Note: the PDK is modified. The flow below ran on IHP SG13G2 with a modified .lib file, in which the cells' delays, pin capacitances and power were randomly rescaled. The results are therefore not those of the original IHP SG13G2. The other PDK files (.lef, .gds, wire RC) are unchanged.

$ cat config.mk
export PLATFORM = ihp-sg13g2
export DESIGN_NAME = gshare_btb_predictor
export DESIGN_NICKNAME = d
export VERILOG_FILES = /design/src/rtl/gshare_btb_predictor_pkg.sv /design/src/rtl/gshare_btb_predictor_btb_table.sv /design/src/rtl/gshare_btb_predictor.sv
export SDC_FILE = /design/constraint.sdc
export NUM_CORES = 2
export LEC_CHECK = 0
export ABC_CLOCK_PERIOD_IN_PS = 7600
export BUFFER_PORTS_ARGS = -buffer_cell sg13g2_buf_2
export CORE_MARGIN = 20
export CORE_UTILIZATION = 53
export DETAILED_ROUTE_END_ITERATION = 10
export GPL_TIMING_DRIVEN = 0
export LIB_FILES = /design/modified/sg13g2_stdcell_typ_1p20V_25C.lib
export PLACE_DENSITY_LB_ADDON = 0.1
export SLEW_MARGIN = 20
export SYNTH_ARGS = -nofsm -noshare
export SYNTH_HDL_FRONTEND = slang
export SYNTH_SLANG_ARGS = --single-unit
$ cat constraint.sdc
create_clock -name clk -period 7.6 [get_ports clk]
set_clock_uncertainty 0.05 [all_clocks]
set_input_delay 0.76 -clock clk [delete_from_list [all_inputs] [get_ports clk]]
set_output_delay 0.76 -clock clk [all_outputs]
set_load 0.02 [all_outputs]
$ cat src/rtl/gshare_btb_predictor_pkg.sv
// Shared types and constants for the gshare/BTB fetch predictor.
package gshare_btb_predictor_pkg;

    localparam int GSHARE_GHSR_WIDTH     = 8;
    localparam int BTB_IDX_WIDTH_DEFAULT = 4;

    // Every PHT counter starts weakly not-taken.
    localparam logic [1:0] PHT_RESET = 2'b01;

    typedef struct packed {
        logic                         btb_hit;
        logic                         taken;
        logic [31:0]                  btb_addr;
        logic [GSHARE_GHSR_WIDTH-1:0] current_GHSR;
    } branch_predict_type;

endpackage

$ cat src/rtl/gshare_btb_predictor_btb_table.sv
// Direct-mapped branch target buffer: combinational lookup, one write port.
// Addresses are word addresses (pc[31:2]); the tag is the part above the index.
module gshare_btb_predictor_btb_table #(
    parameter int IDX_WIDTH = 4
) (
    input  logic        clk,
    input  logic        reset_n,
    input  logic [29:0] lookup_word,
    output logic        hit,
    output logic [31:0] target,
    input  logic        wr_en,
    input  logic [29:0] wr_word,
    input  logic [31:0] wr_target
);

    localparam int ENTRIES = 1 << IDX_WIDTH;
    localparam int TAG_W   = 30 - IDX_WIDTH;

    logic [ENTRIES-1:0] valid;
    logic [TAG_W-1:0]   tag_mem    [ENTRIES];
    logic [31:0]        target_mem [ENTRIES];

    logic [IDX_WIDTH-1:0] rd_idx;
    logic [IDX_WIDTH-1:0] wr_idx;

    assign rd_idx = lookup_word[IDX_WIDTH-1:0];
    assign wr_idx = wr_word[IDX_WIDTH-1:0];

    // Valid bits are the only state that needs reset; a cleared entry never hits.
    always_ff @(posedge clk or negedge reset_n) begin
        if (!reset_n) begin
            valid <= '0;
        end else if (wr_en) begin
            valid[wr_idx] <= 1'b1;
        end
    end

    // Tag and target payload, overwritten on every taken resolution.
    always_ff @(posedge clk) begin
        if (wr_en) begin
            tag_mem[wr_idx]    <= wr_word[29:IDX_WIDTH];
            target_mem[wr_idx] <= wr_target;
        end
    end

    // Lookup reads the pre-write contents during a same-cycle write.
    always_comb begin
        hit    = valid[rd_idx] && (tag_mem[rd_idx] == lookup_word[29:IDX_WIDTH]);
        target = hit ? target_mem[rd_idx] : 32'h0;
    end

endmodule

$ cat src/rtl/gshare_btb_predictor.sv
// Fetch-stage gshare direction predictor with direct-mapped BTB, speculative
// global history with flush repair, and branch/mispredict counters.
module gshare_btb_predictor
    import gshare_btb_predictor_pkg::*;
#(
    parameter int BTB_IDX_WIDTH = BTB_IDX_WIDTH_DEFAULT
) (
    input  logic                         clk,
    input  logic                         reset_n,
    input  logic                         fetch_valid,
    input  logic [31:0]                  fetch_pc,
    output branch_predict_type           branch_predict,
    output logic [31:0]                  predict_next_pc,
    input  logic                         ex_valid,
    input  logic [31:0]                  ex_pc,
    input  logic                         ex_taken,
    input  logic [31:0]                  ex_target,
    input  logic [GSHARE_GHSR_WIDTH-1:0] ex_GHSR,
    input  logic                         flush,
    input  logic [GSHARE_GHSR_WIDTH-1:0] GHSR_restore,
    input  logic                         update_GHSR,
    output logic [31:0]                  branch_count,
    output logic [31:0]                  mispredict_count
);

    localparam int GHSR_WIDTH  = GSHARE_GHSR_WIDTH;
    localparam int PHT_ENTRIES = 1 << GHSR_WIDTH;

    logic [GHSR_WIDTH-1:0] ghsr;
    logic [1:0]            pht [PHT_ENTRIES];

    logic [GHSR_WIDTH-1:0] rd_idx;
    logic [GHSR_WIDTH-1:0] wr_idx;
    logic                  btb_hit;
    logic [31:0]           btb_target;
    logic                  pred_taken;
    logic [1:0]            wr_ctr;

    // ex_pc is word aligned; its byte offset carries no information here.
    logic [1:0] unused_ex_pc_lsb;
    assign unused_ex_pc_lsb = ex_pc[1:0];

    assign rd_idx = fetch_pc[GHSR_WIDTH+1:2] ^ ghsr;
    assign wr_idx = ex_pc[GHSR_WIDTH+1:2] ^ ex_GHSR;
    assign wr_ctr = pht[wr_idx];

    gshare_btb_predictor_btb_table #(
        .IDX_WIDTH (BTB_IDX_WIDTH)
    ) u_btb (
        .clk         (clk),
        .reset_n     (reset_n),
        .lookup_word (fetch_pc[31:2]),
        .hit         (btb_hit),
        .target      (btb_target),
        .wr_en       (ex_valid && ex_taken),
        .wr_word     (ex_pc[31:2]),
        .wr_target   (ex_target)
    );

    // Zero-latency prediction; a direction without a known target is never taken.
    always_comb begin
        pred_taken                  = btb_hit && pht[rd_idx][1];
        branch_predict.btb_hit      = btb_hit;
        branch_predict.taken        = pred_taken;
        branch_predict.btb_addr     = btb_target;
        branch_predict.current_GHSR = ghsr;
        predict_next_pc             = pred_taken ? btb_target : (fetch_pc + 32'd4);
    end

    // Flush repair wins over the speculative shift issued by fetch.
    always_ff @(posedge clk or negedge reset_n) begin
        if (!reset_n) begin
            ghsr <= '0;
        end else if (flush) begin
            ghsr <= update_GHSR ? {GHSR_restore[GHSR_WIDTH-2:0], ex_taken} : GHSR_restore;
        end else if (fetch_valid && btb_hit) begin
            ghsr <= {ghsr[GHSR_WIDTH-2:0], pred_taken};
        end
    end

    // Saturating 2-bit counter training from resolved branches.
    always_ff @(posedge clk or negedge reset_n) begin
        if (!reset_n) begin
            for (int i = 0; i < PHT_ENTRIES; i++) begin
                pht[i] <= PHT_RESET;
            end
        end else if (ex_valid) begin
            if (ex_taken && (wr_ctr != 2'b11)) begin
                pht[wr_idx] <= wr_ctr + 2'b01;
            end else if (!ex_taken && (wr_ctr != 2'b00)) begin
                pht[wr_idx] <= wr_ctr - 2'b01;
            end
        end
    end

    // Free-running performance counters, wrapping modulo 2^32.
    always_ff @(posedge clk or negedge reset_n) begin
        if (!reset_n) begin
            branch_count     <= '0;
            mispredict_count <= '0;
        end else begin
            if (ex_valid) begin
                branch_count <= branch_count + 32'd1;
            end
            if (flush) begin
                mispredict_count <= mispredict_count + 32'd1;
            end
        end
    end

endmodule

$ cat ihp-sg13g2_excerpts/config.mk
# Excerpt of ihp-sg13g2/config.mk
# The design's config.mk overrides what is set with ?=.
export DONT_USE_CELLS += \
sg13g2_lgcp_1 \
sg13g2_sighold \
sg13g2_slgcp_1 \
sg13g2_dfrbp_2
export IO_PLACER_V ?= Metal2
export IO_PLACER_H ?= Metal3
export CORE_MARGIN ?= 17.5
export PLACE_DENSITY ?= 0.65
export MIN_ROUTING_LAYER    ?= Metal2
export MAX_ROUTING_LAYER    ?= Metal5
$ cat ihp-sg13g2_excerpts/tech.lef
# Excerpt of ihp-sg13g2/lef/sg13g2_tech.lef
LAYER Metal1
  TYPE ROUTING ;
  DIRECTION HORIZONTAL ;
  PITCH 0.42 ;
  WIDTH 0.16 ;
END Metal1
LAYER Metal2
  TYPE ROUTING ;
  DIRECTION VERTICAL ;
  PITCH 0.48 ;
  WIDTH 0.20 ;
END Metal2
LAYER Metal3
  TYPE ROUTING ;
  DIRECTION HORIZONTAL ;
  PITCH 0.42 ;
  WIDTH 0.20 ;
END Metal3
LAYER Metal4
  TYPE ROUTING ;
  DIRECTION VERTICAL ;
  PITCH 0.48 ;
  WIDTH 0.20 ;
END Metal4
LAYER Metal5
  TYPE ROUTING ;
  DIRECTION HORIZONTAL ;
  PITCH 0.42 ;
  WIDTH 0.20 ;
END Metal5
# Excerpt of ihp-sg13g2/lef/sg13g2_stdcell.lef
SITE CoreSite
  CLASS CORE ;
  SIZE 0.48 BY 3.78 ;
END CoreSite
$ cat ihp-sg13g2_excerpts/setRC.tcl
# Excerpt of ihp-sg13g2/setRC.tcl
# Resistance in kohm and capacitance in pF, per um of wire. Final timing uses extracted values instead.
set_layer_rc -layer Metal2 -resistance 2.53519E-03 -capacitance 1.69121E-04
set_layer_rc -layer Metal3 -resistance 1.54329E-03 -capacitance 1.82832E-04
set_layer_rc -layer Metal4 -resistance 6.31424E-04 -capacitance 1.66454E-04
set_layer_rc -layer Metal5 -resistance 6.84051E-04 -capacitance 8.57431E-05
set_wire_rc -signal -resistance 2.07259E-03 -capacitance 1.73072E-04
set_wire_rc -clock -resistance 2.48603E-03 -capacitance 1.44812E-04
$ cat ihp-sg13g2_excerpts/modified/cells.lib
/* Modified .lib (not the original IHP SG13G2 values) */
/* Excerpt of the modified library that the flow read. It holds, for a selection of cell families,
   the type with the most total area after synthesis. Some cells of the worst setup path after
   synthesis are included. Delay tables are given for some arcs of that path, cut to the rows and
   columns near its slews and loads. Of an arc's conditions, only those that set its delay on the
   path are kept. The other tables are samples, cut to their first index points. Everything else is
   left out. */
/* /design/modified/sg13g2_stdcell_typ_1p20V_25C.lib (modified) */
library (sg13g2_stdcell_typ_1p20V_25C) {
  delay_model : table_lookup;
  capacitive_load_unit (1,pf);
  leakage_power_unit : "1pW";
  time_unit : "1ns";
  voltage_unit : "1V";
  nom_voltage : 1.2;
  power_lut_template (POWER_7x7ds1) {
    variable_1 : input_transition_time;
    variable_2 : total_output_net_capacitance;
  }
  lu_table_template (TIMING_DELAY_7x7ds1) {
    variable_1 : input_net_transition;
    variable_2 : total_output_net_capacitance;
  }
  power_lut_template (passive_POWER_7x1ds1) {
    variable_1 : input_transition_time;
  }
  cell (sg13g2_a22oi_1) {
    area : 10.8486;
    cell_leakage_power : 168.027;
    pin (Y) {
      direction : "output";
      function : "!((A1*A2)+(B1*B2))";
      timing () {
        related_pin : "A1";
        timing_sense : negative_unate;
        timing_type : combinational;
        cell_rise (TIMING_DELAY_7x7ds1) {
          index_1 ("0.0186, 0.0966, 0.174");
          index_2 ("0.001, 0.0234");
          values ( \
            "0.0784092, 0.269047", \
            "0.118941, 0.317341", \
            "0.143043, 0.35754" \
          );
        }
      }
    }
    pin (A1) {
      direction : "input";
      capacitance : 0.00363122;
      rise_capacitance : 0.00360427;
      fall_capacitance : 0.00365818;
    }
    pin (A2) {
      direction : "input";
      capacitance : 0.00362196;
      rise_capacitance : 0.00368206;
      fall_capacitance : 0.00356187;
    }
    pin (B1) {
      direction : "input";
      capacitance : 0.00355431;
      rise_capacitance : 0.00371481;
      fall_capacitance : 0.00339382;
    }
    pin (B2) {
      direction : "input";
      capacitance : 0.00352801;
      rise_capacitance : 0.00360218;
      fall_capacitance : 0.00345384;
    }
  }
  cell (sg13g2_and4_1) {
    area : 14.5152;
    cell_leakage_power : 320.528;
    pin (X) {
      direction : "output";
      function : "(A*B*C*D)";
      timing () {
        related_pin : "A";
        timing_sense : positive_unate;
        timing_type : combinational;
        cell_rise (TIMING_DELAY_7x7ds1) {
          index_1 ("0.0186, 0.0966");
          index_2 ("0.001, 0.0234");
          values ( \
            "0.192293, 0.332338", \
            "0.243123, 0.384328" \
          );
        }
      }
    }
    pin (A) {
      direction : "input";
      capacitance : 0.00199061;
      rise_capacitance : 0.00197938;
      fall_capacitance : 0.00200184;
    }
    pin (B) {
      direction : "input";
      capacitance : 0.00209646;
      rise_capacitance : 0.00212542;
      fall_capacitance : 0.0020675;
    }
    pin (C) {
      direction : "input";
      capacitance : 0.0020926;
      rise_capacitance : 0.00212937;
      fall_capacitance : 0.00205582;
    }
    pin (D) {
      direction : "input";
      capacitance : 0.00209929;
      rise_capacitance : 0.00214399;
      fall_capacitance : 0.00205457;
    }
  }
  cell (sg13g2_buf_1) {
    area : 7.2576;
    cell_leakage_power : 135.69;
    pin (X) {
      direction : "output";
      function : "A";
      timing () {
        related_pin : "A";
        timing_sense : positive_unate;
        timing_type : combinational;
        cell_rise (TIMING_DELAY_7x7ds1) {
          index_1 ("0.0186, 0.0966, 0.174");
          index_2 ("0.001, 0.0234, 0.039, 0.0648, 0.108, 0.18");
          values ( \
            "0.0596411, 0.138378, 0.190669, 0.276983, 0.421163, 0.661462", \
            "0.0995692, 0.179074, 0.23145, 0.317628, 0.462029, 0.702211", \
            "0.124546, 0.204935, 0.257212, 0.343535, 0.487742, 0.728288" \
          );
        }
      }
      internal_power () {
        related_pin : "A";
        rise_power (POWER_7x7ds1) {
          index_1 ("0.0186, 0.0966, 0.174");
          index_2 ("0.001, 0.0234");
          values ( \
            "0.00702874, 0.00753304", \
            "0.00669495, 0.00710831", \
            "0.00674168, 0.00704491" \
          );
        }
      }
    }
    pin (A) {
      direction : "input";
      capacitance : 0.00251236;
      rise_capacitance : 0.00254493;
      fall_capacitance : 0.0024798;
    }
  }
  cell (sg13g2_dfrbpq_1) {
    area : 48.9888;
    cell_leakage_power : 806.615;
    pin (Q) {
      direction : "output";
      function : "IQ";
      timing () {
        related_pin : "CLK";
        timing_sense : non_unate;
        timing_type : rising_edge;
        cell_rise (TIMING_DELAY_7x7ds1) {
          index_1 ("0.0186, 0.0966, 0.174");
          index_2 ("0.001, 0.0234");
          values ( \
            "0.248536, 0.352274", \
            "0.308274, 0.412926", \
            "0.349088, 0.453548" \
          );
        }
      }
    }
    pin (CLK) {
      direction : "input";
      capacitance : 0.00288047;
      rise_capacitance : 0.00308812;
      fall_capacitance : 0.0026382;
      internal_power () {
        rise_power (passive_POWER_7x1ds1) {
          index_1 ("0.0186, 0.0966");
          values ( \
            "0.0141399, 0.0136454" \
          );
        }
      }
    }
    pin (D) {
      direction : "input";
      capacitance : 0.0014764;
      rise_capacitance : 0.00146591;
      fall_capacitance : 0.00148691;
    }
    pin (RESET_B) {
      direction : "input";
      capacitance : 0.00529013;
      rise_capacitance : 0.00530045;
      fall_capacitance : 0.00528152;
    }
    ff (IQ,IQN) {
      clear : "RESET_B'";
      clocked_on : "CLK";
      next_state : "D";
    }
  }
  cell (sg13g2_inv_1) {
    area : 5.4432;
    cell_leakage_power : 83.7943;
    pin (Y) {
      direction : "output";
      function : "!(A)";
      timing () {
        related_pin : "A";
        timing_sense : negative_unate;
        timing_type : combinational;
        cell_rise (TIMING_DELAY_7x7ds1) {
          index_1 ("0.0186, 0.0966");
          index_2 ("0.001, 0.0234, 0.039");
          values ( \
            "0.0257059, 0.106121, 0.160171", \
            "0.0497917, 0.159224, 0.215427" \
          );
        }
      }
    }
    pin (A) {
      direction : "input";
      capacitance : 0.00240866;
      rise_capacitance : 0.00245213;
      fall_capacitance : 0.0023652;
    }
  }
  cell (sg13g2_mux2_1) {
    area : 18.144;
    cell_leakage_power : 347.338;
    pin (X) {
      direction : "output";
      function : "(!S*A0)+(S*A1)";
      internal_power () {
        related_pin : "S";
        rise_power (POWER_7x7ds1) {
          index_1 ("0.0186, 0.0966");
          index_2 ("0.001, 0.0234, 0.039");
          values ( \
            "0.00943984, 0.00983566, 0.00986426", \
            "0.00934485, 0.0097206, 0.00978134" \
          );
        }
      }
    }
    pin (A0) {
      direction : "input";
      capacitance : 0.00316983;
      rise_capacitance : 0.00321823;
      fall_capacitance : 0.00312141;
    }
    pin (A1) {
      direction : "input";
      capacitance : 0.00328846;
      rise_capacitance : 0.00333667;
      fall_capacitance : 0.00324024;
    }
    pin (S) {
      direction : "input";
      capacitance : 0.00575735;
      rise_capacitance : 0.00581011;
      fall_capacitance : 0.00570459;
    }
  }
  cell (sg13g2_mux4_1) {
    area : 38.1024;
    pin (X) {
      direction : "output";
      function : "(A0*(!S0*!S1))+(A1*(S0*!S1))+(A2*(!S0*S1))+(A3*(S0*S1))";
      timing () {
        related_pin : "S0";
        timing_sense : negative_unate;
        timing_type : combinational;
        when : "(A2 * !A3 * S1)";
        cell_fall (TIMING_DELAY_7x7ds1) {
          index_1 ("0.3294, 0.6408, 1.263");
          index_2 ("0.001, 0.0234");
          values ( \
            "0.341375, 0.433978", \
            "0.405224, 0.498135", \
            "0.497936, 0.591465" \
          );
        }
      }
    }
    pin (A0) {
      direction : "input";
      capacitance : 0.00317194;
      rise_capacitance : 0.0032215;
      fall_capacitance : 0.00312237;
    }
    pin (A1) {
      direction : "input";
      capacitance : 0.0031461;
      rise_capacitance : 0.00319263;
      fall_capacitance : 0.00309959;
    }
    pin (A2) {
      direction : "input";
      capacitance : 0.0031704;
      rise_capacitance : 0.00321799;
      fall_capacitance : 0.0031228;
    }
    pin (A3) {
      direction : "input";
      capacitance : 0.0032408;
      rise_capacitance : 0.00328706;
      fall_capacitance : 0.00319453;
    }
    pin (S0) {
      direction : "input";
      capacitance : 0.00940361;
      rise_capacitance : 0.011207;
      fall_capacitance : 0.00760027;
    }
    pin (S1) {
      direction : "input";
      capacitance : 0.00572058;
      rise_capacitance : 0.00578356;
      fall_capacitance : 0.00565759;
    }
  }
  cell (sg13g2_nand2_1) {
    area : 7.2576;
    cell_leakage_power : 138.118;
    pin (Y) {
      direction : "output";
      function : "!(A*B)";
      timing () {
        related_pin : "B";
        timing_sense : negative_unate;
        timing_type : combinational;
        cell_rise (TIMING_DELAY_7x7ds1) {
          index_1 ("0.0186, 0.0966");
          index_2 ("0.001, 0.0234");
          values ( \
            "0.0278031, 0.0947488", \
            "0.0548484, 0.140147" \
          );
        }
      }
    }
    pin (A) {
      direction : "input";
      capacitance : 0.00274163;
      rise_capacitance : 0.00278126;
      fall_capacitance : 0.00270201;
    }
    pin (B) {
      direction : "input";
      capacitance : 0.00282921;
      rise_capacitance : 0.00294123;
      fall_capacitance : 0.00271719;
    }
  }
  cell (sg13g2_nor2_1) {
    area : 7.2576;
    cell_leakage_power : 138.482;
    pin (Y) {
      direction : "output";
      function : "!(A+B)";
      timing () {
        related_pin : "A";
        timing_sense : negative_unate;
        timing_type : combinational;
        cell_rise (TIMING_DELAY_7x7ds1) {
          index_1 ("0.0186, 0.0966");
          index_2 ("0.001, 0.0234, 0.039");
          values ( \
            "0.0448843, 0.185021, 0.281085", \
            "0.0702033, 0.218323, 0.314709" \
          );
        }
      }
    }
    pin (A) {
      direction : "input";
      capacitance : 0.00261498;
      rise_capacitance : 0.00259047;
      fall_capacitance : 0.00263949;
    }
    pin (B) {
      direction : "input";
      capacitance : 0.00251039;
      rise_capacitance : 0.00257378;
      fall_capacitance : 0.00244699;
    }
  }
  cell (sg13g2_o21ai_1) {
    area : 9.072;
    cell_leakage_power : 140.57;
    pin (Y) {
      direction : "output";
      function : "!((A1+A2)*B1)";
      timing () {
        related_pin : "A1";
        timing_sense : negative_unate;
        timing_type : combinational;
        cell_rise (TIMING_DELAY_7x7ds1) {
          index_1 ("0.0186, 0.0966");
          index_2 ("0.001, 0.0234");
          values ( \
            "0.108952, 0.364512", \
            "0.155418, 0.417332" \
          );
        }
      }
    }
    pin (A1) {
      direction : "input";
      capacitance : 0.003911;
      rise_capacitance : 0.00401845;
      fall_capacitance : 0.00380355;
    }
    pin (A2) {
      direction : "input";
      capacitance : 0.0038751;
      rise_capacitance : 0.00409195;
      fall_capacitance : 0.00365825;
    }
    pin (B1) {
      direction : "input";
      capacitance : 0.00372317;
      rise_capacitance : 0.00382756;
      fall_capacitance : 0.00361878;
    }
  }
  cell (sg13g2_or2_1) {
    area : 9.072;
    cell_leakage_power : 153.959;
    pin (X) {
      direction : "output";
      function : "(A+B)";
      timing () {
        related_pin : "A";
        timing_sense : positive_unate;
        timing_type : combinational;
        cell_rise (TIMING_DELAY_7x7ds1) {
          index_1 ("0.0186, 0.0966");
          index_2 ("0.001, 0.0234, 0.039");
          values ( \
            "0.0580577, 0.126011, 0.170747", \
            "0.0963363, 0.164829, 0.209619" \
          );
        }
      }
    }
    pin (A) {
      direction : "input";
      capacitance : 0.00266625;
      rise_capacitance : 0.00265604;
      fall_capacitance : 0.00267645;
    }
    pin (B) {
      direction : "input";
      capacitance : 0.00248089;
      rise_capacitance : 0.00253688;
      fall_capacitance : 0.00242489;
    }
  }
  cell (sg13g2_tiehi) {
    area : 7.2576;
    cell_leakage_power : 66.776;
    pin (L_HI) {
      direction : "output";
      function : "1";
    }
  }
  cell (sg13g2_xnor2_1) {
    area : 14.5152;
    cell_leakage_power : 270.726;
    pin (Y) {
      direction : "output";
      function : "!(A^B)";
      timing () {
        related_pin : "A";
        timing_sense : positive_unate;
        timing_type : combinational;
        when : "B";
        cell_rise (TIMING_DELAY_7x7ds1) {
          index_1 ("0.0186, 0.0966, 0.174");
          index_2 ("0.001, 0.0234");
          values ( \
            "0.0685493, 0.132449", \
            "0.0976754, 0.162501", \
            "0.117599, 0.183468" \
          );
        }
      }
    }
    pin (A) {
      direction : "input";
      capacitance : 0.00528448;
      rise_capacitance : 0.00531568;
      fall_capacitance : 0.00525328;
    }
    pin (B) {
      direction : "input";
      capacitance : 0.00478301;
      rise_capacitance : 0.00480303;
      fall_capacitance : 0.00476299;
    }
  }
}
# results with the modified .lib
* Word-level counts from Yosys, hierarchy flattened
Memory sizes are Yosys's and may differ from the RTL's. Index checks and enable logic that the tools add are counted. W data, S select, Z words.
Storage, ports and cells: output and inout port bits 138, word-level logic and storage cells 316, bits in read-only memories 0, bits of input ports 119, bits in latches 0, bits in writable memories 928, memories kept 2, bits in registers 600
Memories:
- u_btb.target_mem | words 16, width 32, rd ports 1, clocked after memory_dff 0, wr ports 1, RTL line gshare_btb_predictor_btb_table.sv:21 | logic [31:0] target_mem [ENTRIES];
- u_btb.tag_mem | words 16, width 26, rd ports 1, clocked after memory_dff 0, wr ports 1, RTL line gshare_btb_predictor_btb_table.sv:20 | logic [TAG_W-1:0] tag_mem [ENTRIES];
Cells by class: divide/modulo/power cells 0, add/subtract/negate cells 5, multiplexer cells 23, reduce and logical (&&, ||, !) cells 13, equal/unequal tests 2, bitwise gates (word level) 5, $mul 0, shifts and indexed selects 0, order comparisons 6
Operator list (count):
- $bwmux W512 | 2
- $mux W512 | 2
- $add A32 B1 Y32 const B | 2
- $mux W32 | 2
- $add A32 B3 Y32 const B | 1
- $bmux W2 S8 | 2
- $eq A26 B26 Y1 | 1
- $mux W8 | 3
- $ge A9 B9 Y1 const B | 2
- $not A8 Y9 | 2
- $demux W2 S8 | 1
- $or A16 B16 Y16 | 1
- $xor A8 B8 Y8 | 2
- $lt A4 B5 Y1 const B | 2
- $mux W2 | 5
- $lt A9 B1 Y1 const B | 1
- $logic_and A1 B1 Y1 | 8
- $reduce_bool A2 Y1 | 3
- $bmux W1 S4 | 1
- $demux W1 S4 | 1
- $ge A4 B1 Y1 const B | 1
- $mux W1 | 4
- $add A2 B1 Y2 const B | 1
- $ne A2 B2 Y1 const B | 1
- 3 further kinds | 3

* Depth between registers and ports, before layout
depth in word-level cells 9, depth in mapped cells 20, depth with buffers taken out 10

* Hierarchy
From an unflattened synthesis, not the netlist that was laid out.
Second synthesis, totals: cells, all modules 5181, area total of the unflattened synthesis 137740.4 µm²
Modules (own cells, without submodules):
- gshare_btb_predictor_btb_table | sequential area each 46245.4 µm², times used 1, cells each 2784, area an instance 80392.3 µm²
- gshare_btb_predictor | sequential area each 28609.5 µm², times used 1, cells each 2397, area an instance 57348.1 µm²

* Least setup slack after synthesis
No wires, ideal clock.
path kind input -> output, start point input port fetch_pc[3], end point output port predict_next_pc[10], stages 13, required time 6790 ps, path buffers 6, arrival 3406 ps, slack 3384 ps, cells stage by stage buf_1 buf_2 xnor2_1 buf_1 buf_1 mux4_1 mux4_1 mux4_1 mux4_1 nand2_1 buf_2 buf_2 mux2_1
Between the ends: word-level cells in the longest chain between the ends 7, elaborated cells between the ends (all ways) 15, classes of those cells 1 x add/sub; 1 x eq/ne; 7 x mux; 2 x bitwise; 2 x reduce/logical; 2 x memory
RTL lines:
- start: declaration | RTL line gshare_btb_predictor.sv:11 | input logic [31:0] fetch_pc,
- $xor A8 B8 Y8 | RTL line gshare_btb_predictor.sv:43 | assign rd_idx = fetch_pc[GHSR_WIDTH+1:2] ^ ghsr;
- $not A8 Y9 (implied by the code) | RTL line gshare_btb_predictor.sv:62 | pred_taken = btb_hit && pht[rd_idx][1];
- $bmux W2 S8 | RTL line gshare_btb_predictor.sv:62
- $mux W2 (implied by the code) (2 in a row) | RTL line gshare_btb_predictor.sv:62
- $logic_and A1 B1 Y1 | RTL line gshare_btb_predictor.sv:62
- $mux W32 (*) | RTL line gshare_btb_predictor.sv:67 | predict_next_pc = pred_taken ? btb_target : (fetch_pc + 32'd4);
- end: declaration | RTL line gshare_btb_predictor.sv:13 | output logic [31:0] predict_next_pc,
Every way passes the cells marked *; elsewhere a longest branch is shown, timed or not. The select of a mux whose other input is x is not followed.

* Worst setup path in the final report
start point input port ex_GHSR[1], end point register pht[220] (netlist name)
Between the ends: word-level cells in the longest chain between the ends 9, elaborated cells between the ends (all ways) 22, classes of those cells 2 x add/sub; 2 x order compare; 1 x eq/ne; 9 x mux; 2 x bitwise; 6 x reduce/logical
RTL lines:
- start: declaration | RTL line gshare_btb_predictor.sv:18 | input logic [GSHARE_GHSR_WIDTH-1:0] ex_GHSR,
- $xor A8 B8 Y8 (*) | RTL line gshare_btb_predictor.sv:44 | assign wr_idx = ex_pc[GHSR_WIDTH+1:2] ^ ex_GHSR;
- $not A8 Y9 (implied by the code) (*) | RTL line gshare_btb_predictor.sv:45, gshare_btb_predictor.sv:89, gshare_btb_predictor.sv:91
- $bmux W2 S8, or another cell as far along | RTL line gshare_btb_predictor.sv:45 | assign wr_ctr = pht[wr_idx];
- $mux W2 (implied by the code) or $logic_and A1 B1 Y1 (tied branches) | RTL line gshare_btb_predictor.sv:45, gshare_btb_predictor.sv:89, gshare_btb_predictor.sv:91
- $mux W2, on equally long branches | RTL line gshare_btb_predictor.sv:45, gshare_btb_predictor.sv:89, gshare_btb_predictor.sv:91
- $sub A2 B1 Y2, or another cell as far along | RTL line gshare_btb_predictor.sv:91 | pht[wr_idx] <= wr_ctr - 2'b01;
- $bwmux W512, or another cell as far along | RTL line gshare_btb_predictor.sv:91
- $mux W512 or $reduce_bool A2 Y1 (tied branches)
- $mux W512 or $reduce_and A2 Y1 (tied branches)
- end signal: indexed assignment | RTL line gshare_btb_predictor.sv:89 | pht[wr_idx] <= wr_ctr + 2'b01;
- end signal: indexed assignment | RTL line gshare_btb_predictor.sv:91
- end: declaration | RTL line gshare_btb_predictor.sv:30 | logic [1:0] pht [PHT_ENTRIES];
Marks and branches as above. A chain may end at the register's enable or synchronous reset.

* Cells and area after synthesis, for the excerpt's cell types
Instances and area:
- dfrbpq_1 | count 1528, total area 74854.9 µm²
- mux2_1 | count 1551, total area 28141.3 µm²
- mux4_1 | count 491, total area 18708.3 µm²
- buf_1 | count 378, total area 2743.4 µm²
- o21ai_1 | count 267, total area 2422.2 µm²
- xnor2_1 | count 92, total area 1335.4 µm²
- nor2_1 | count 72, total area 522.5 µm²
- nand2_1 | count 63, total area 457.2 µm²
- a22oi_1 | count 32, total area 347.2 µm²
- inv_1 | count 54, total area 293.9 µm²
- and4_1 | count 15, total area 217.7 µm²
- or2_1 | count 18, total area 163.3 µm²
- tiehi | count 1, total area 7.3 µm²
- types not in the excerpt (21) | count 519, total area 7722.1 µm²
- total | count 5081, total area 137936.7 µm²

* Worst setup path after synthesis, arc by arc
No wires, ideal clock.
Start of the path: path kind input -> output, input arrival 0.7600 ns
Arcs:
- buf_1 | arc A -> X, transitions rise -> rise, slew at the input 0.0000 ns, fanout 3, load 0.0076 pF, cell delay 0.0734 ns, output arrival 0.8334 ns
- buf_2 | arc A -> X, transitions rise -> rise, slew at the input 0.0486 ns, fanout 10, load 0.0388 pF, cell delay 0.1544 ns, output arrival 0.9877 ns
- xnor2_1 | arc A -> Y, transitions rise -> rise, slew at the input 0.1066 ns, fanout 1, load 0.0025 pF, cell delay 0.1047 ns, output arrival 1.0924 ns
- buf_1 | arc A -> X, transitions rise -> rise, slew at the input 0.0790 ns, fanout 4, load 0.0102 pF, cell delay 0.1231 ns, output arrival 1.2155 ns
- buf_1 | arc A -> X, transitions rise -> rise, slew at the input 0.0635 ns, fanout 10, load 0.1121 pF, cell delay 0.4582 ns, output arrival 1.6738 ns
- mux4_1 | arc S0 -> X, transitions rise -> fall, slew at the input 0.5539 ns, fanout 1, load 0.0031 pF, cell delay 0.3962 ns, output arrival 2.0700 ns
- mux4_1 | arc A2 -> X, transitions fall -> fall, slew at the input 0.0587 ns, fanout 1, load 0.0032 pF, cell delay 0.2234 ns, output arrival 2.2933 ns
- mux4_1 | arc A3 -> X, transitions fall -> fall, slew at the input 0.0521 ns, fanout 1, load 0.0032 pF, cell delay 0.2216 ns, output arrival 2.5150 ns
- mux4_1 | arc A3 -> X, transitions fall -> fall, slew at the input 0.0589 ns, fanout 2, load 0.0060 pF, cell delay 0.2362 ns, output arrival 2.7511 ns
- nand2_1 | arc B -> Y, transitions fall -> rise, slew at the input 0.0554 ns, fanout 1, load 0.0030 pF, cell delay 0.0472 ns, output arrival 2.7982 ns
- buf_2 | arc A -> X, transitions rise -> rise, slew at the input 0.0346 ns, fanout 6, load 0.0263 pF, cell delay 0.1231 ns, output arrival 2.9214 ns
- buf_2 | arc A -> X, transitions rise -> rise, slew at the input 0.0775 ns, fanout 10, load 0.0581 pF, cell delay 0.2053 ns, output arrival 3.1267 ns
- mux2_1 | arc S -> X, transitions rise -> fall, slew at the input 0.1526 ns, fanout 1, load 0.0200 pF, cell delay 0.2798 ns, output arrival 3.4065 ns
At the end point: arrival 3.4065 ns, required time 6.7900 ns, slack 3.3835 ns

# results with the modified .lib
==> impl_metrics.yaml <==
worst_setup_path:
  crit_required_ns: 7.91
  critical_path.max_fanout: 8
  cp_slowest_stage_delay_ns: 0.62
  reg2reg_to: "pht[502]"
  end_kind: "flip-flop"
  path_class: "input port to flip-flop"
  critPathTopFamily: "buffers and inverters"
  rr_worst_depth: 16
  reg2reg_slack_ns: 3.21
  reg2reg_from: "pht[303]"
  worst_setup_path_start_kind: "input port"
  arrival_ns: 7.73
  cp_slowest_cell: "buf_1"
  crit_top_cell: "buf_1"
  path_buf_inv: 16
route:
  wl_metal2_mm: 171
  route.antenna.remaining_nets: 0
  wl_per_cell_um: 49.8
  drc: 0
  drtIter0Drc: 3538
  routed_wl_mm: 345
  dr.pass1.iters: 5
  vias_per_cell: 7.05
  wl_metal3_mm: 154
  metal4_length_mm: 17.5
  dr_total_vias: 48800
floorplan:
  num_io_pins: 257
  fp.coreArea_sq_mm: 0.258
  tap-cell-count: 0
  initial_core_util_pct: 53.4
  num_rows: 134
  die_h_um: 550
  chipWidth_um: 550
  design.die.area_sq_mm: 0.303
power_and_ir_drop:
  cellPowerDensity_mw_per_mm2: 174
  ir_worst_vdd_v: 0.00532
  p_leak_nw: 8970
yosys:
  yosys.area.top_type: "dfrbpq_1"
  syn_area_per_cell_sq_um: 27.1
  syn-cell-area_sq_mm: 0.138
  synth_common_cells: "1551 x mux2_1, 1528 x dfrbpq_1, 491 x mux4_1, 378 x buf_1, 267 x o21ai_1"
  synth-compound-area-share_pct: 2.16
  ys.flop_type: "dfrbpq_1"
  synth_top_area_share_pct: 54.3
  synthMuxAreaShare_pct: 34.0
  synth_warnings: 1
  synth-simple-area-share_pct: 2.57
  synth_area_leaders: "dfrbpq_1 54%, mux2_1 20%, mux4_1 14%"
  synth_comb_area_leader: "multiplexers"
  synth_cells: 5081
  ys_seq_elements: 1528
  yosys.cell_count.top_type: "mux2_1"
  synth_cell_types: 34
  ys_seq_area_share_pct: 54.3
  synth-xor-area-share_pct: 1.50
worst_hold_path:
  min_from: "branch_count[31]"
  whs_endpoint: "branch_count[31]"
  hp-class: "flip-flop to flip-flop"
  whs_path_depth: 1
timing:
  tns_ns: 0
  slew_viol_final: 0
  setup_viol_count_final: 0
  layout_min_cycle_time_ns: 7.41
  slew_headroom_pct: 61.0
  finalCritPeriodShare_pct: 97.5
  fmax_ghz: 0.135
  hold_viol: 0
  rsz0062_at_grt: "false"
  drv_fanout: 1
  worst_pin_slew_ns: 0.977
finish:
  nFillCells: 11700
  multi_input_area_sq_mm: 0.0555
  seqCellArea_sq_mm: 0.0749
  nets: 7043
  drive_gt1_share_pct: 9.62
  post-route-util_pct: 62.3
  area_growth_syn_to_layout_pct: 16.6
global_routing:
  grt_pass1_wl_mm: 473
  grt-ovfl-total: 0
  grt_max_degree: 17
  grt_usage_pct: 14.3
  grt_pass1_vias: 51000
  antenna_found_initial: 10
clock_network:
  cts_root_buffer: "buf_16"
  hold_buffers: 0
  cts_inserted_buffers: 240
  cts_tree: "built"
  clockBufferDepth: 4
  cts-htree-levels: 5
  cts_sinks: 1528
  clock_latency_ns: 0.57
  clk_pin_slew_ns: 0.03
job:
  drv_cap: 0
run_status:
  violations: "fanout limit"
  status: "finished, violations left"
place:
  place.gp.congestion: 0.524
  dp_hpwl_mm: 265
  io_buffers: 171
[logic make-up after synthesis]
| logic type | after synthesis |
|---|---|
| multiplexers | 2042 |
| flip-flops | 1528 |
| buffers and inverters | 669 |
| AND/OR/NAND/NOR | 378 |
| AO/OA/AOI/OAI | 320 |
| XOR/XNOR | 143 |
| other | 1 |
[state kept, by name, summed over array words and instances, names as in the netlist]
signal and flops:
u_btb.target_mem 512, mispredict_count 32, branch_count 32, ghsr 8, u_btb.tag_mem 416, pht 512, u_btb.valid 16
[what timing repair did]
action | 4_1_cts | 5_1_grt
gates resized for setup | 0 | 2
setup endpoints to repair | 0 | 134
setup buffers | 0 | 0
[per-layer routing]
metal   global-route usage [%]  vias up  share of wire (%)
Metal1                       -    23200                  -
Metal2                    33.7    24000                 50
Metal3                    23.2     1464                 45
Metal4                    1.01       58                5.1
Metal5                   0.208        -               0.41
[metrics by stage]
stage | hold slack [ns] | cells | area (sq um) | setup WS [ns] | total power [mW]
floorplan | 0.370 | 6008 | 145000 | 3.38 | 18.7
global placement | 0.347 | 6179 | 146000 | -3.93 | 19.8
detailed placement | 0.352 | 6682 | 150000 | -0.667 | 19.8
CTS | 0.242 | 6923 | 161000 | 0.0175 | 28.0
global route | 0.239 | 6924 | 161000 | 0.0623 | 28.5
finish | 0.362 | 6924 | 161000 | 0.190 | 28.0
[layout by cell type, fill, tap and decap left out, types with 18 or more instances in the layout]
cell / Yosys / layout
or2_1: 18 / 18
tiehi: 1 / 928
o21ai_1: 267 / 267
buf_16: 41 / 282
nand4_1: 29 / 29
xnor2_1: 92 / 92
nor2_1: 72 / 72
buf_8: 38 / 38
mux2_1: 1551 / 1551
buf_2: 86 / 259
nand2_1: 63 / 63
a22oi_1: 32 / 32
mux4_1: 491 / 491
dfrbpq_1: 1528 / 1528
nor3_1: 41 / 41
xor2_1: 51 / 51
inv_1: 54 / 54
buf_4: 72 / 72
nor2b_1: 35 / 35
nand3_1: 35 / 35
buf_1: 378 / 879
[cell type report]
type | instances | area share, %
antenna | 1 | 0.00338
buffer | 615 | 4.55
tie | 928 | 4.19
sequential | 1528 | 46.5
clock buffer | 241 | 6.80
multi-input combinational | 2883 | 34.5
timing repair buffer | 674 | 3.24
inverter | 54 | 0.183
[worst register-to-register path: stages, from the launching register on]
cell,delay [ns]
dfrbpq_1,0.34
mux4_1,0.30
a22oi_1,0.17
a21oi_1,0.32
nor3_1,0.29
and4_1,0.35
buf_1,0.13
and4_1,0.32
buf_8,0.16
buf_16,0.10
buf_1,0.37
nor3_2,0.17
buf_16,0.15
buf_16,0.09
buf_1,0.18
o21ai_1,0.42
mux2_1,0.28
[power breakdown]
group	switching (mW)	internal, mW
registers	0.513	16.1
logic	1.41	1.74
clock network	2.60	5.67
[how the worst max path moves through the flow]
stage | startpoint | to | cells after the start
detailed placement | ex_pc[2] | pht[172] | 27
floorplan | fetch_pc[3] | predict_next_pc[10] | 13
CTS | ex_pc[2] | pht[220] | 27
global placement | reset_n | ghsr[7] | 1
finish | ex_GHSR[1] | pht[220] | 26
global route | ex_pc[3] | pht[210] | 26
Note: power is estimated with default switching activity, not from simulation.
